File: src/rtl/seg7_pkg.sv
// Shared constants for the 7-segment scan driver: active-low segment
// patterns {g,f,e,d,c,b,a} and the scan state encoding.
package seg7_pkg;

  typedef enum logic {
    ST_GAP = 1'b0,
    ST_ON  = 1'b1
  } state_e;

  localparam logic [6:0] SEG_0   = 7'b1000000;
  localparam logic [6:0] SEG_1   = 7'b1111001;
  localparam logic [6:0] SEG_2   = 7'b0100100;
  localparam logic [6:0] SEG_3   = 7'b0110000;
  localparam logic [6:0] SEG_4   = 7'b0011001;
  localparam logic [6:0] SEG_5   = 7'b0010010;
  localparam logic [6:0] SEG_6   = 7'b0000010;
  localparam logic [6:0] SEG_7   = 7'b1111000;
  localparam logic [6:0] SEG_8   = 7'b0000000;
  localparam logic [6:0] SEG_9   = 7'b0010000;
  localparam logic [6:0] SEG_A   = 7'b0001000;
  localparam logic [6:0] SEG_B   = 7'b0000011;
  localparam logic [6:0] SEG_C   = 7'b1000110;
  localparam logic [6:0] SEG_D   = 7'b0100001;
  localparam logic [6:0] SEG_E   = 7'b0000110;
  localparam logic [6:0] SEG_F   = 7'b0001110;
  localparam logic [6:0] SEG_OFF = 7'h7F;

endpackage

File: src/rtl/seg7_hex_decode.sv
// Combinational hex nibble to active-low 7-segment pattern decoder.
module seg7_hex_decode
  import seg7_pkg::*;
(
  input  logic [3:0] nib,
  output logic [6:0] seg
);

  // Nibble to segment lookup.
  always_comb begin
    seg = SEG_OFF;
    case (nib)
      4'h0:    seg = SEG_0;
      4'h1:    seg = SEG_1;
      4'h2:    seg = SEG_2;
      4'h3:    seg = SEG_3;
      4'h4:    seg = SEG_4;
      4'h5:    seg = SEG_5;
      4'h6:    seg = SEG_6;
      4'h7:    seg = SEG_7;
      4'h8:    seg = SEG_8;
      4'h9:    seg = SEG_9;
      4'hA:    seg = SEG_A;
      4'hB:    seg = SEG_B;
      4'hC:    seg = SEG_C;
      4'hD:    seg = SEG_D;
      4'hE:    seg = SEG_E;
      4'hF:    seg = SEG_F;
      default: seg = SEG_OFF;
    endcase
  end

endmodule

File: src/rtl/seg7_scan_driver.sv
// Time-multiplexed common-anode 7-segment driver: one digit per my_clk rise,
// all-off gap before each digit, display value snapshotted at each digit-0 entry.
module seg7_scan_driver
  import seg7_pkg::*;
#(
  parameter int NUM_DIGITS = 4,
  parameter int GAP_CYCLES = 8
) (
  input  logic                    clk,
  input  logic                    rst,
  input  logic                    my_clk,
  input  logic [4*NUM_DIGITS-1:0] value,
  input  logic [NUM_DIGITS-1:0]   dp,
  input  logic [NUM_DIGITS-1:0]   blank,
  output logic [NUM_DIGITS-1:0]   an,
  output logic [6:0]              seg,
  output logic                    dp_n,
  output logic [2:0]              digit_idx
);

  localparam logic [2:0]            LAST_IDX = 3'(NUM_DIGITS - 1);
  localparam logic [7:0]            GAP_LAST = 8'(GAP_CYCLES - 1);
  localparam logic [NUM_DIGITS-1:0] AN_OFF   = {NUM_DIGITS{1'b1}};
  localparam logic [NUM_DIGITS-1:0] AN_BIT0  = {{(NUM_DIGITS-1){1'b0}}, 1'b1};

  logic [2:0]              sync_q, sync_d;
  state_e                  state_q, state_d;
  logic [7:0]              gap_cnt_q, gap_cnt_d;
  logic [2:0]              idx_q, idx_d;
  logic [4*NUM_DIGITS-1:0] snap_value_q, snap_value_d;
  logic [NUM_DIGITS-1:0]   snap_dp_q, snap_dp_d;
  logic [NUM_DIGITS-1:0]   snap_blank_q, snap_blank_d;
  logic [NUM_DIGITS-1:0]   an_q, an_d;
  logic [6:0]              seg_q, seg_d;
  logic                    dp_n_q, dp_n_d;

  logic                    tick_s;
  logic [4*NUM_DIGITS-1:0] value_shift_s;
  logic [NUM_DIGITS-1:0]   dp_shift_s;
  logic [NUM_DIGITS-1:0]   blank_shift_s;
  logic [3:0]              nib_s;
  logic [6:0]              dec_seg_s;
  logic                    lit_s;

  // sync_q[0] is the first capture flop; tick fires one cycle per my_clk rise.
  assign sync_d = {sync_q[1:0], my_clk};
  assign tick_s = sync_q[1] & ~sync_q[2];

  // Scan sequencing: gap countdown, digit advance and frame snapshot.
  always_comb begin
    state_d      = state_q;
    gap_cnt_d    = gap_cnt_q;
    idx_d        = idx_q;
    snap_value_d = snap_value_q;
    snap_dp_d    = snap_dp_q;
    snap_blank_d = snap_blank_q;
    case (state_q)
      ST_GAP: begin
        if (gap_cnt_q == GAP_LAST) begin
          state_d   = ST_ON;
          gap_cnt_d = 8'd0;
          if (idx_q == 3'd0) begin
            snap_value_d = value;
            snap_dp_d    = dp;
            snap_blank_d = blank;
          end else begin
            snap_value_d = snap_value_q;
          end
        end else begin
          gap_cnt_d = gap_cnt_q + 8'd1;
        end
      end
      ST_ON: begin
        if (tick_s) begin
          state_d = ST_GAP;
          idx_d   = (idx_q == LAST_IDX) ? 3'd0 : idx_q + 3'd1;
        end else begin
          state_d = ST_ON;
        end
      end
      default: begin
        state_d   = ST_GAP;
        gap_cnt_d = 8'd0;
      end
    endcase
  end

  // Outputs follow the next state so they change on the same edge as it.
  always_comb begin
    value_shift_s = snap_value_d >> {idx_d, 2'b00};
    dp_shift_s    = snap_dp_d >> idx_d;
    blank_shift_s = snap_blank_d >> idx_d;
    nib_s         = value_shift_s[3:0];
    lit_s         = (state_d == ST_ON) && !blank_shift_s[0];
    if (lit_s) begin
      an_d   = ~(AN_BIT0 << idx_d);
      seg_d  = dec_seg_s;
      dp_n_d = ~dp_shift_s[0];
    end else begin
      an_d   = AN_OFF;
      seg_d  = SEG_OFF;
      dp_n_d = 1'b1;
    end
  end

  seg7_hex_decode u_hex_decode (
    .nib (nib_s),
    .seg (dec_seg_s)
  );

  // State and output registers.
  always_ff @(posedge clk or posedge rst) begin
    if (rst) begin
      sync_q       <= 3'b000;
      state_q      <= ST_GAP;
      gap_cnt_q    <= 8'd0;
      idx_q        <= 3'd0;
      snap_value_q <= '0;
      snap_dp_q    <= '0;
      snap_blank_q <= '0;
      an_q         <= AN_OFF;
      seg_q        <= SEG_OFF;
      dp_n_q       <= 1'b1;
    end else begin
      sync_q       <= sync_d;
      state_q      <= state_d;
      gap_cnt_q    <= gap_cnt_d;
      idx_q        <= idx_d;
      snap_value_q <= snap_value_d;
      snap_dp_q    <= snap_dp_d;
      snap_blank_q <= snap_blank_d;
      an_q         <= an_d;
      seg_q        <= seg_d;
      dp_n_q       <= dp_n_d;
    end
  end

  assign an        = an_q;
  assign seg       = seg_q;
  assign dp_n      = dp_n_q;
  assign digit_idx = idx_q;

endmodule

File: config.mk
export PLATFORM = ihp-sg13g2
export DESIGN_NAME = seg7_scan_driver
export DESIGN_NICKNAME = d
export VERILOG_FILES = /design/src/rtl/seg7_pkg.sv /design/src/rtl/seg7_hex_decode.sv /design/src/rtl/seg7_scan_driver.sv
export SDC_FILE = /design/constraint.sdc
export NUM_CORES = 1
export LEC_CHECK = 0
export ABC_AREA = 1
export BUFFER_PORTS_ARGS = -buffer_cell sg13g2_buf_2
export CELL_PAD_IN_SITES_DETAIL_PLACEMENT = 1
export CELL_PAD_IN_SITES_GLOBAL_PLACEMENT = 1
export CORE_UTILIZATION = 40
export DETAILED_ROUTE_END_ITERATION = 8
export HOLD_SLACK_MARGIN = 0.15
export PLACE_DENSITY_LB_ADDON = 0.3
export SLEW_MARGIN = 20
export SYNTH_ARGS = -nofsm -noshare
export SYNTH_HDL_FRONTEND = slang
export SYNTH_SLANG_ARGS = --single-unit
File: constraint.sdc
create_clock -name clk -period 1.45 [get_ports clk]
set_clock_uncertainty 0.2 [all_clocks]
set_input_delay 0.0725 -clock clk [delete_from_list [all_inputs] [get_ports clk]]
set_output_delay 0.0725 -clock clk [all_outputs]
set_load 0.005 [all_outputs]
Word-level counts from Yosys, hierarchy flattened
Memory sizes are Yosys's and may differ from the RTL's. Index checks and enable logic that the tools add are counted.

Logic and storage cells: 46. Register bits after elaboration: 51. Memories kept: 1. Input port bits: 27. Bits in read-only memories: 112. Output and inout bits: 15.

Multiplexer cells: 19. $add $sub $neg: 2. Reductions and logical operators: 3. Shift-type cells: 4. Bitwise logic cells: 5. Eq/ne operators: 2.

Memories: (name not given) (depth 16, width 7, rd ports 1, clocked after memory_dff 0, wr ports 0, line seg7_hex_decode.sv:12) `case (nib)`.

Operators by type and width (count): $mux 16 (3); $mux 4 (7); $shr 16x5->4 (1); $mux 3 (3); $add 8x1->8 const B (1); $eq 8x3->1 const B (1); $mux 8 (1); $shr 4x3->1 (2); $mux 7 (1); $not 4->4 (1); $shl 1x3->4 const A (1); $add 3x1->3 const B (1); $eq 3x2->1 const B (1); $logic_not 3->1 (1); $mux 1 (3); $not 1->1 (3); $pmux 1 s2 (1); $and 1x1->1 (1); $logic_and 1x1->1 (1); $logic_not 1->1 (1).

Depth between registers and ports, before layout
Gate-level depths: netlist of the first run.

Depth in word-level cells: 8. Depth in mapped cells: 16. Depth with buffers taken out: 16.

Hierarchy
From an unflattened synthesis of the first run, not the netlist that was laid out.

Cells, all modules: 274. Area, all modules: 4390.8 sq um.

By module, submodules not included: seg7_scan_driver (area each 4058.8 sq um, instances 1, cells an instance 234, sequential area each 2498.4 sq um); seg7_hex_decode (area each 332.0 sq um, instances 1, cells an instance 40, sequential area each 0.0 sq um).

Worst setup path before layout of the first run
No wires, ideal clock.

Kind: register to register. Start point: reg idx_q[0] (netlist: digit_idx[0]). End point: reg seg_q[3] (netlist: seg[3]). Stages on the path, launching flop included: 17. Buffers on the path: 2. Arrival time: 1.214 ns. Library setup time: 0.119 ns. Setup slack: -0.083 ns. Required time: 1.131 ns. Clock period less this slack: 1.533 ns. Cells stage by stage: dfrbpq_1 -> inv_1 -> nand2_1 -> nor2_2 -> nand3_1 -> buf_4 -> buf_8 -> nand2_1 -> a21oi_1 -> nor2_1 -> nand2_2 -> inv_1 -> nand2_1 -> nor2_1 -> nor2_1 -> nand2_1 -> nor2_1.

Longest elaborated chain between the ends: 8. Elaborated cells between the ends (all ways): 18. Those cells by class: add/sub: 1; eq/ne: 1; shift: 2; mux: 10; reduce/logical: 3; memory: 1.

Ends and longest elaborated chain: from (decl) (line seg7_scan_driver.sv:29) `logic [2:0] idx_q, idx_d;`; from (signal assigned) (line seg7_scan_driver.sv:128) `idx_q <= idx_d;`; parallel branches: the longest is 7 deep, another holds $mem_v2 16x7; $mux 7 * (line seg7_scan_driver.sv:95) `if (lit_s) begin`; to (signal assigned) (line seg7_scan_driver.sv:133) `seg_q <= seg_d;`; to (decl) (line seg7_scan_driver.sv:34) `logic [6:0] seg_q, seg_d;`.

Mark *: on every way between the ends. A chain may end at the register's enable or synchronous reset.

Worst setup path in the final report of the first run
Start point: reg idx_q[2] (netlist: digit_idx[2]). End point: reg seg_q[1] (netlist: seg[1]).

Elaborated cells between the ends (all ways): 18. Those cells by class: add/sub: 1; eq/ne: 1; shift: 2; mux: 10; reduce/logical: 3; memory: 1.

RTL lines: $logic_not 3->1 (line seg7_scan_driver.sv:62) `if (idx_q == 3'd0) begin`; $mux 16 (line seg7_scan_driver.sv:62); $mux 16 (line seg7_scan_driver.sv:59) `if (gap_cnt_q == GAP_LAST) begin`; $mux 16 (line seg7_scan_driver.sv:57) `case (state_q)`; named net snap_value_d[11] (line seg7_scan_driver.sv:30) `logic [4*NUM_DIGITS-1:0] snap_value_q, snap_value_d;`; $shr 16x5->4 (line seg7_scan_driver.sv:90) `value_shift_s = snap_value_d >> {idx_d, 2'b00};`; $mem_v2 16x7; $mux 7 (line seg7_scan_driver.sv:95).

The timed path passes the listed nets, and every way through them passes these cells.

==> metrics.txt, run 1 <==
largest family of logic cells by synthesized area=simple AND/OR/NAND/NOR gates; via count=slightly above 3000; Leakage=260 nW; area post-placement=5830 sq um; ant diodes=0; 1st-pass router iterations=4; cell with the most instances after synthesis=nand2_1; Synth cell types=27; CTS tree=built; Clock Root Buffer=buf_4; Hold Crit Class=in2reg; compound-gate portion of the synthesized area=3.26%; Initial Util=between 40% and 50%; Simple-Gate Fraction of Synth Area=31.4%; sequential fraction of the synthesis area=52.8%; syn avg cell area=approximately 15 sq um; core area=between 10000 and 15000 sq um; layout overhead on the synthesized area=51.1%; share of layout cells above drive strength 1=30.9%; logic depth of the worst register-to-register path=16; HP Start=value[5]; CTS Buf Count=9; H-tree depth=3; IO buf count=41; Net Count, Synth=349; Mapped Area=~4700 sq um; Hold Buf Count CTS=29; FF+latch count, synth=51; leading area contributor after synthesis=dfrbpq_1; Final Setup Violations=18; Tap Cells=0; num ports=42; max-fanout violation count=0; Horiz. Die Dim=144 um; drt total wl=14700 um; vias in the first global route=2975; first-pass GRT wire length=around 20000 um; fillers=802; via/cell ratio=~5.7; maximum clock insertion buffer count=2; clk sinks=51; Die ar.=20700 sq um; total grt overflow=0; RSZ-0062 raised after global routing=true; most frequent cells after synthesis=nand2_1, inv_1, dfrbpq_1; final hold violations=2; final worst-path cycle share=138%; Clock Pin Slew Worst Setup and Hold Paths=0.06 ns; peak supply drop=11100 uV; WL per Instance=27.7 um; worst-margin pin slew=approximately 0.25 ns; GRT Total Usage=8.48%; Residual DRC=0; Final Cell Area=a little over 7000 sq um; Hold Path End=snap_value_q[5]; pin count of the biggest net entering global routing=9; R2R Setup Slk=-0.55 ns; Yosys top cell area share=a little over half; Final Critical Period=2.00 ns; Relative slew margins=between 90% and 100%; DRT antenna net count=0; ys flop type=dfrbpq_1; row cnt=28; Final GP Congestion=between 0.4 and 0.5; CP arrival=1.91 ns; die height=144 um; Post-Synthesis Cells=322; crit end category=flop; RR Startpoint=digit_idx[2]; violated checks=negative hold slack, negative setup slack; Hold Path Depth=6; CP Class=reg2reg; Slew Viols, Final=0; reg2reg end=seg[1]; xor and xnor fraction of the mapped netlist area=2.45%; Area contributors post-synth=dfrbpq_1, nand2_1, inv_1; Cell Pwr Density=about 1000 nW/um^2; final worst slack=-0.546 ns; Skew-Pair Late Insertion Delay=0.24 ns; crit path launch type=flop; initial antenna violation count=0; Final nets=553; DRT iter0 DRCs=335; synth warn=1; Worst EP required=1.37 ns; worst-path fanout max=8; final hold slack=-0.0229 ns; mux cell area share after synthesis=1.15%; Tot Pwr=a little over 7 mW; max-capacitance violation count=0; status=finished, violations left; post-DP HPWL=between 8000 and 9000 um; Fmax=0.501 GHz
[where the power goes]
group          switching, mW  internal (mW)
logic                   2.20           1.67
clock network          0.338          0.255
registers              0.131           2.66
[logic make-up after synthesis]
kind of cell	Yosys count
simple gates	176
flops	51
xor+xnor	8
buf+inv	68
mux	3
compound gates	16
[worst max-delay path, stage by stage, from the launching register on]
cell and delay, ns:
dfrbpq_2 0.20, inv_1 0.05, nand2_2 0.06, nor2_2 0.13, nand3_1 0.17, buf_4 0.14, buf_16 0.09, nand2_1 0.04
o21ai_1 0.06, nand2_1 0.05, nand2_1 0.07, nor2_2 0.15, inv_1 0.11, nor2_2 0.09, nand3_1 0.15, nand2_2 0.07
nor2_2 0.04
[placed cells by master, fill, tap and decap left out, types with 11 or more instances in the layout]
master	instances
dlygate4sd3_1	29
inv_1	55
buf_1	102
nand2_2	26
nand4_1	11
nand2b_1	21
nand3_1	25
buf_2	54
buf_4	12
dfrbpq_1	42
nor2_2	25
nand2_1	42
[repair_timing]
item	CTS	global route
resized for setup	43	44
endpoints found under the hold margin	35	5
pin swaps	18	28
setup buffers	13	21
setup endpoints to repair	12	20
[sequential cells by signal, indices dropped and copies added, names as in the netlist]
register,cells
snap_value_q,16
sync_q,3
digit_idx,3
dp_n,1
snap_blank_q,4
an,4
seg,7
state_q,1
snap_dp_q,4
gap_cnt_q,8
[metal layers]
metal,vias up,routed length (um),global-route usage [%],share of wire [%]
Metal5,-,9,0,0.061
Metal4,4,875,0.226,5.9
Metal3,129,5490,12.1,37
Metal2,1452,8350,22.9,57
Metal1,1443,-,-,-
[stage by stage]
step	util, %	setup WS [ns]	TNS [ns]	cells
after floorplan	-	-0.0486	-0.319	322
after detailed placement	50.7	-0.384	-3.70	453
after CTS	59.2	-0.278	-2.90	511
after global routing	62.3	-0.633	-7.69	531
after global placement	50.7	-0.289	-2.56	453
final	62.3	-0.546	-6.24	531
[worst max path at each step]
stage | start | endpoint | slack [ns]
after floorplan | gap_cnt_q[4] | seg[3] | -0.05
after global placement | state_q | seg[3] | -0.29
after detailed placement | state_q | seg[3] | -0.38
after CTS | state_q | seg[2] | -0.28
after global routing | digit_idx[2] | seg[5] | -0.63
final | digit_idx[2] | seg[1] | -0.55
[cell type report]
| type | count | area [sq um] | share of cell area, % |
|---|---|---|---|
| timing repair buffer | 199 | 2100 | 29.4 |
| clock inverter | 5 | 27.2 | 0.380 |
| clock buffer | 11 | 145 | 2.03 |
| sequential | 51 | 2510 | 35.1 |
| inverter | 62 | 370 | 5.17 |
| multi-input combinational | 203 | 2000 | 27.9 |
Note: power is estimated with default switching activity, not from simulation.
==> run 2, diff against run 1 <==
--- a/config.mk
+++ b/config.mk
@@ -9,6 +9,7 @@
 export BUFFER_PORTS_ARGS = -buffer_cell sg13g2_buf_2
 export CELL_PAD_IN_SITES_DETAIL_PLACEMENT = 1
 export CELL_PAD_IN_SITES_GLOBAL_PLACEMENT = 1
+export CORE_MARGIN = 20
 export CORE_UTILIZATION = 40
 export DETAILED_ROUTE_END_ITERATION = 8
 export HOLD_SLACK_MARGIN = 0.15
@@ -16,4 +17,5 @@
 export SLEW_MARGIN = 20
 export SYNTH_ARGS = -nofsm -noshare
 export SYNTH_HDL_FRONTEND = slang
+export SYNTH_HIERARCHICAL = 1
 export SYNTH_SLANG_ARGS = --single-unit
==> metrics.txt, run 2 <==
ys flop type=dfrbpq_1; Final Core Density=60.8% (-1.5 points); Simple-Gate Fraction of Synth Area=25.5% (-5.9 points); worst-margin pin slew=0.248 ns (+0.00222 ns); CP delay by family, top=simple AND/OR/NAND/NOR gates; most frequent cells after synthesis=nand2_1, dfrbpq_1, inv_1; Clock power frac=8.7% (+0.5 points); Metal3 global-route usage=8.35% (-3.7 points); Area contributors post-synth=dfrbpq_1, nand2_1, mux2_1; die height=145 um (+0.67%); switch share=33.0% (-3.8 points); core area=10600 sq um (-7.4%); via/cell ratio=5.24 (-8.2%); CP Cell Sequence=nand3_1 -> nor2_1 -> nand2_1 -> nand2_1 -> nand2_2 -> inv_2 -> buf_1 -> nand2_2 -> nand2_2 -> nor2_2 -> nor2_2 -> inv_4 -> nand2_1 -> inv_2 -> nand2_1 -> nand2_2 -> nor2_2 -> nor3_2; total grt overflow=0 (unchanged); CP Class=reg2reg; Yosys top cell area share=56.9% (+4.1 points); final worst-path cycle share=135% (-2.9 points); Worst EP required=1.36 ns (about the same); max-fanout violation count=0 (unchanged); H-tree depth=3 (unchanged); setup TNS=-4.51 ns (+1.73 ns); violated checks=negative hold slack, negative setup slack; Final nets=470 (-15%); Worst path slowest cell=dfrbpq_2; routing usage on Metal2=18.2% (-4.8 points); CTS Buf Count=9 (unchanged); cell with the most instances after synthesis=nand2_1; Hold Crit Class=in2reg; compound-gate portion of the synthesized area=3.55% (+0.30 points); Logic pwr share=49.2% (-4.1 points); commonest non-fill, non-tap cell in the layout=buf_1; Residual DRC=0 (unchanged); max reg flops=16 (unchanged); 1st-pass router iterations=4 (unchanged); post-DP HPWL=7000 um (-13%); peak supply drop=13200 uV (+20%); Final Setup Violations=12 (-6); share of layout cells above drive strength 1=32.6% (+1.7 points); IO buf count=41 (unchanged); final hold slack=-0.114 ns (-0.0911 ns); initial antenna violation count=0 (unchanged); P_int=4.43 mW (-3.4%); sequential fraction of the synthesis area=56.9% (+4.1 points); clk sinks=51 (unchanged); Final Cell Area=6460 sq um (-9.7%); crit path buf inv count=4 (unchanged); Clock Pin Slew Worst Setup and Hold Paths=0.05 ns (about the same); RSZ-0062 raised after global routing=true; Slew Viols, Final=0 (unchanged); first-pass GRT wire length=15100 um (-22%); crit end category=flop; worst-path fanout max=5 (-3); Reg area=2510 sq um (-0.14%); Final GP Congestion=0.499 (+2.7%); Horiz. Die Dim=145 um (+0.67%); Final Critical Period=1.95 ns (-0.0424 ns); GRT Total Usage=6.31% (-2.2 points); max-capacitance violation count=0 (unchanged); area post-placement=5350 sq um (-8.2%); final hold violations=2 (unchanged); xor and xnor fraction of the mapped netlist area=2.31% (-0.14 points); Initial Util=41.3% (+0.059 points); final worst slack=-0.504 ns (+0.0424 ns); switching power=2.18 mW (-18%); Tot Pwr=6.61 mW (-8.9%); CTS tree=built; Net Count, Synth=301 (-14%); Leakage=260 nW (-0.20%); drt total wl=10500 um (-28%); Metal4 usage=0% (-0.23 points); fillers=713 (-11%); Fmax=0.512 GHz (+2.2%); Clock Root Buffer=buf_4; largest family of logic cells by synthesized area=simple AND/OR/NAND/NOR gates; Tap Cells=0 (unchanged); WL per Instance=23.5 um (-15%); Skew-Pair Late Insertion Delay=0.24 ns (about the same); most used routing layer=Metal2; Post-Synthesis Cells=274 (-15%); power share of the sequential group=42.0% (+3.5 points); Hold Buf Count CTS=28 (-3.4%); layout overhead on the synthesized area=47.2%; Top reg by flops=snap_value_q; CP arrival=1.87 ns (-0.04 ns); ant diodes=0 (unchanged); vias in the first global route=2429 (-18%); pin count of the biggest net entering global routing=9 (unchanged); Synth cell types=24 (-11%); num ports=42 (unchanged); status=finished, violations left; Cell Pwr Density=1020 nW/um^2 (+0.91%); syn avg cell area=16.0 sq um (+9.0%); area of the multi-input gates=1770 sq um (-11%); synth warn=4 (+3); row cnt=27 (-3.6%); maximum clock insertion buffer count=2 (unchanged); leading area contributor after synthesis=dfrbpq_1; Relative slew margins=90.1% (about the same); DRT antenna net count=0 (unchanged); Mapped Area=4390 sq um (-7.3%); Die ar.=21000 sq um (+1.3%); crit path launch type=flop; FF+latch count, synth=51 (unchanged); DRT iter0 DRCs=113 (-66%); commonest cells after routing, fill and taps aside=buf_1, buf_2, nand2_1, dfrbpq_1, inv_1; via count=2346 (-23%); mux cell area share after synthesis=4.96% (+3.8 points); Critical Path Max Stage Delay=0.21 ns (about the same)
==> run 2: cell count changes after synthesis, moves of 8 or more <==
cell      delta
nand2b_1    -16
nand4_1      -9
o21ai_1      +8
mux2_1       +9
inv_1       -19
nand3_1     -11
==> run 2: cell families after synthesis <==
family / count (synthesis)
and+or+nand+nor: 140
muxes: 12
DFF: 51
buffers and inverters: 47
xor gates and xnor gates: 7
AOI/OAI and AO/OA: 17
==> run 2: worst min-delay path: cells and delay by family <==
kind | cells | cell delay (ns)
buf+inv | 2 | 0.10
compound gates | 1 | 0.10
==> run 2: layer usage <==
| metal | vias to the layer above | wire, um |
|---|---|---|
| Metal1 | 1230 | - |
| Metal2 | 1080 | 6610 |
| Metal3 | 36 | 3760 |
| Metal4 | 0 | 163 |
| Metal5 | - | 0 |
==> run 2: timing repair <==
action                                 4_1_cts  5_1_grt
setup buffers                                8       16
setup endpoints to repair                   14       17
endpoints found under the hold margin       35        8
resized for setup                           30       44
pin swaps                                   23       32
==> run 2: power by group through the flow <==
stage | Sequential (mW) | Clock, mW | Combinational [mW]
after floorplan | 2.78 | 0 | 1.49
after global placement | 2.78 | 0 | 2.34
after detailed placement | 2.80 | 0 | 2.40
after CTS | 2.77 | 0.589 | 2.66
after global routing | 2.81 | 0.635 | 3.53
final | 2.78 | 0.577 | 3.25
==> run 2: final cells by class <==
type                       instances  share of cell area, %
sequential                        51                   38.8
multi-input combinational        176                   27.3
timing repair buffer             162                   27.1
clock inverter                     5                  0.421
inverter                          43                   4.04
clock buffer                      11                   2.25
==> run 2: final timing paths <==
check                                startpoint          endpoint  slack [ns]  cells past startpoint
worst min-delay path                   value[5]   snap_value_q[5]       -0.11                      3
min in group asynchronous                   rst   snap_value_q[6]        0.40                      3
worst max-delay path                    state_q            seg[1]       -0.50                     18
max in group asynchronous                   rst  snap_value_q[14]        0.33                      4
worst max register to register          state_q            seg[1]       -0.50                     18
worst min register to register  snap_blank_q[2]   snap_blank_q[2]        0.11                      2
==> run 2: through the flow <==
step	worst slack [ns]	std cells
floorplan	-0.283	274
global placement	-0.366	386
detailed placement	-0.418	386
CTS	-0.366	438
global route	-0.651	448
finish	-0.504	448
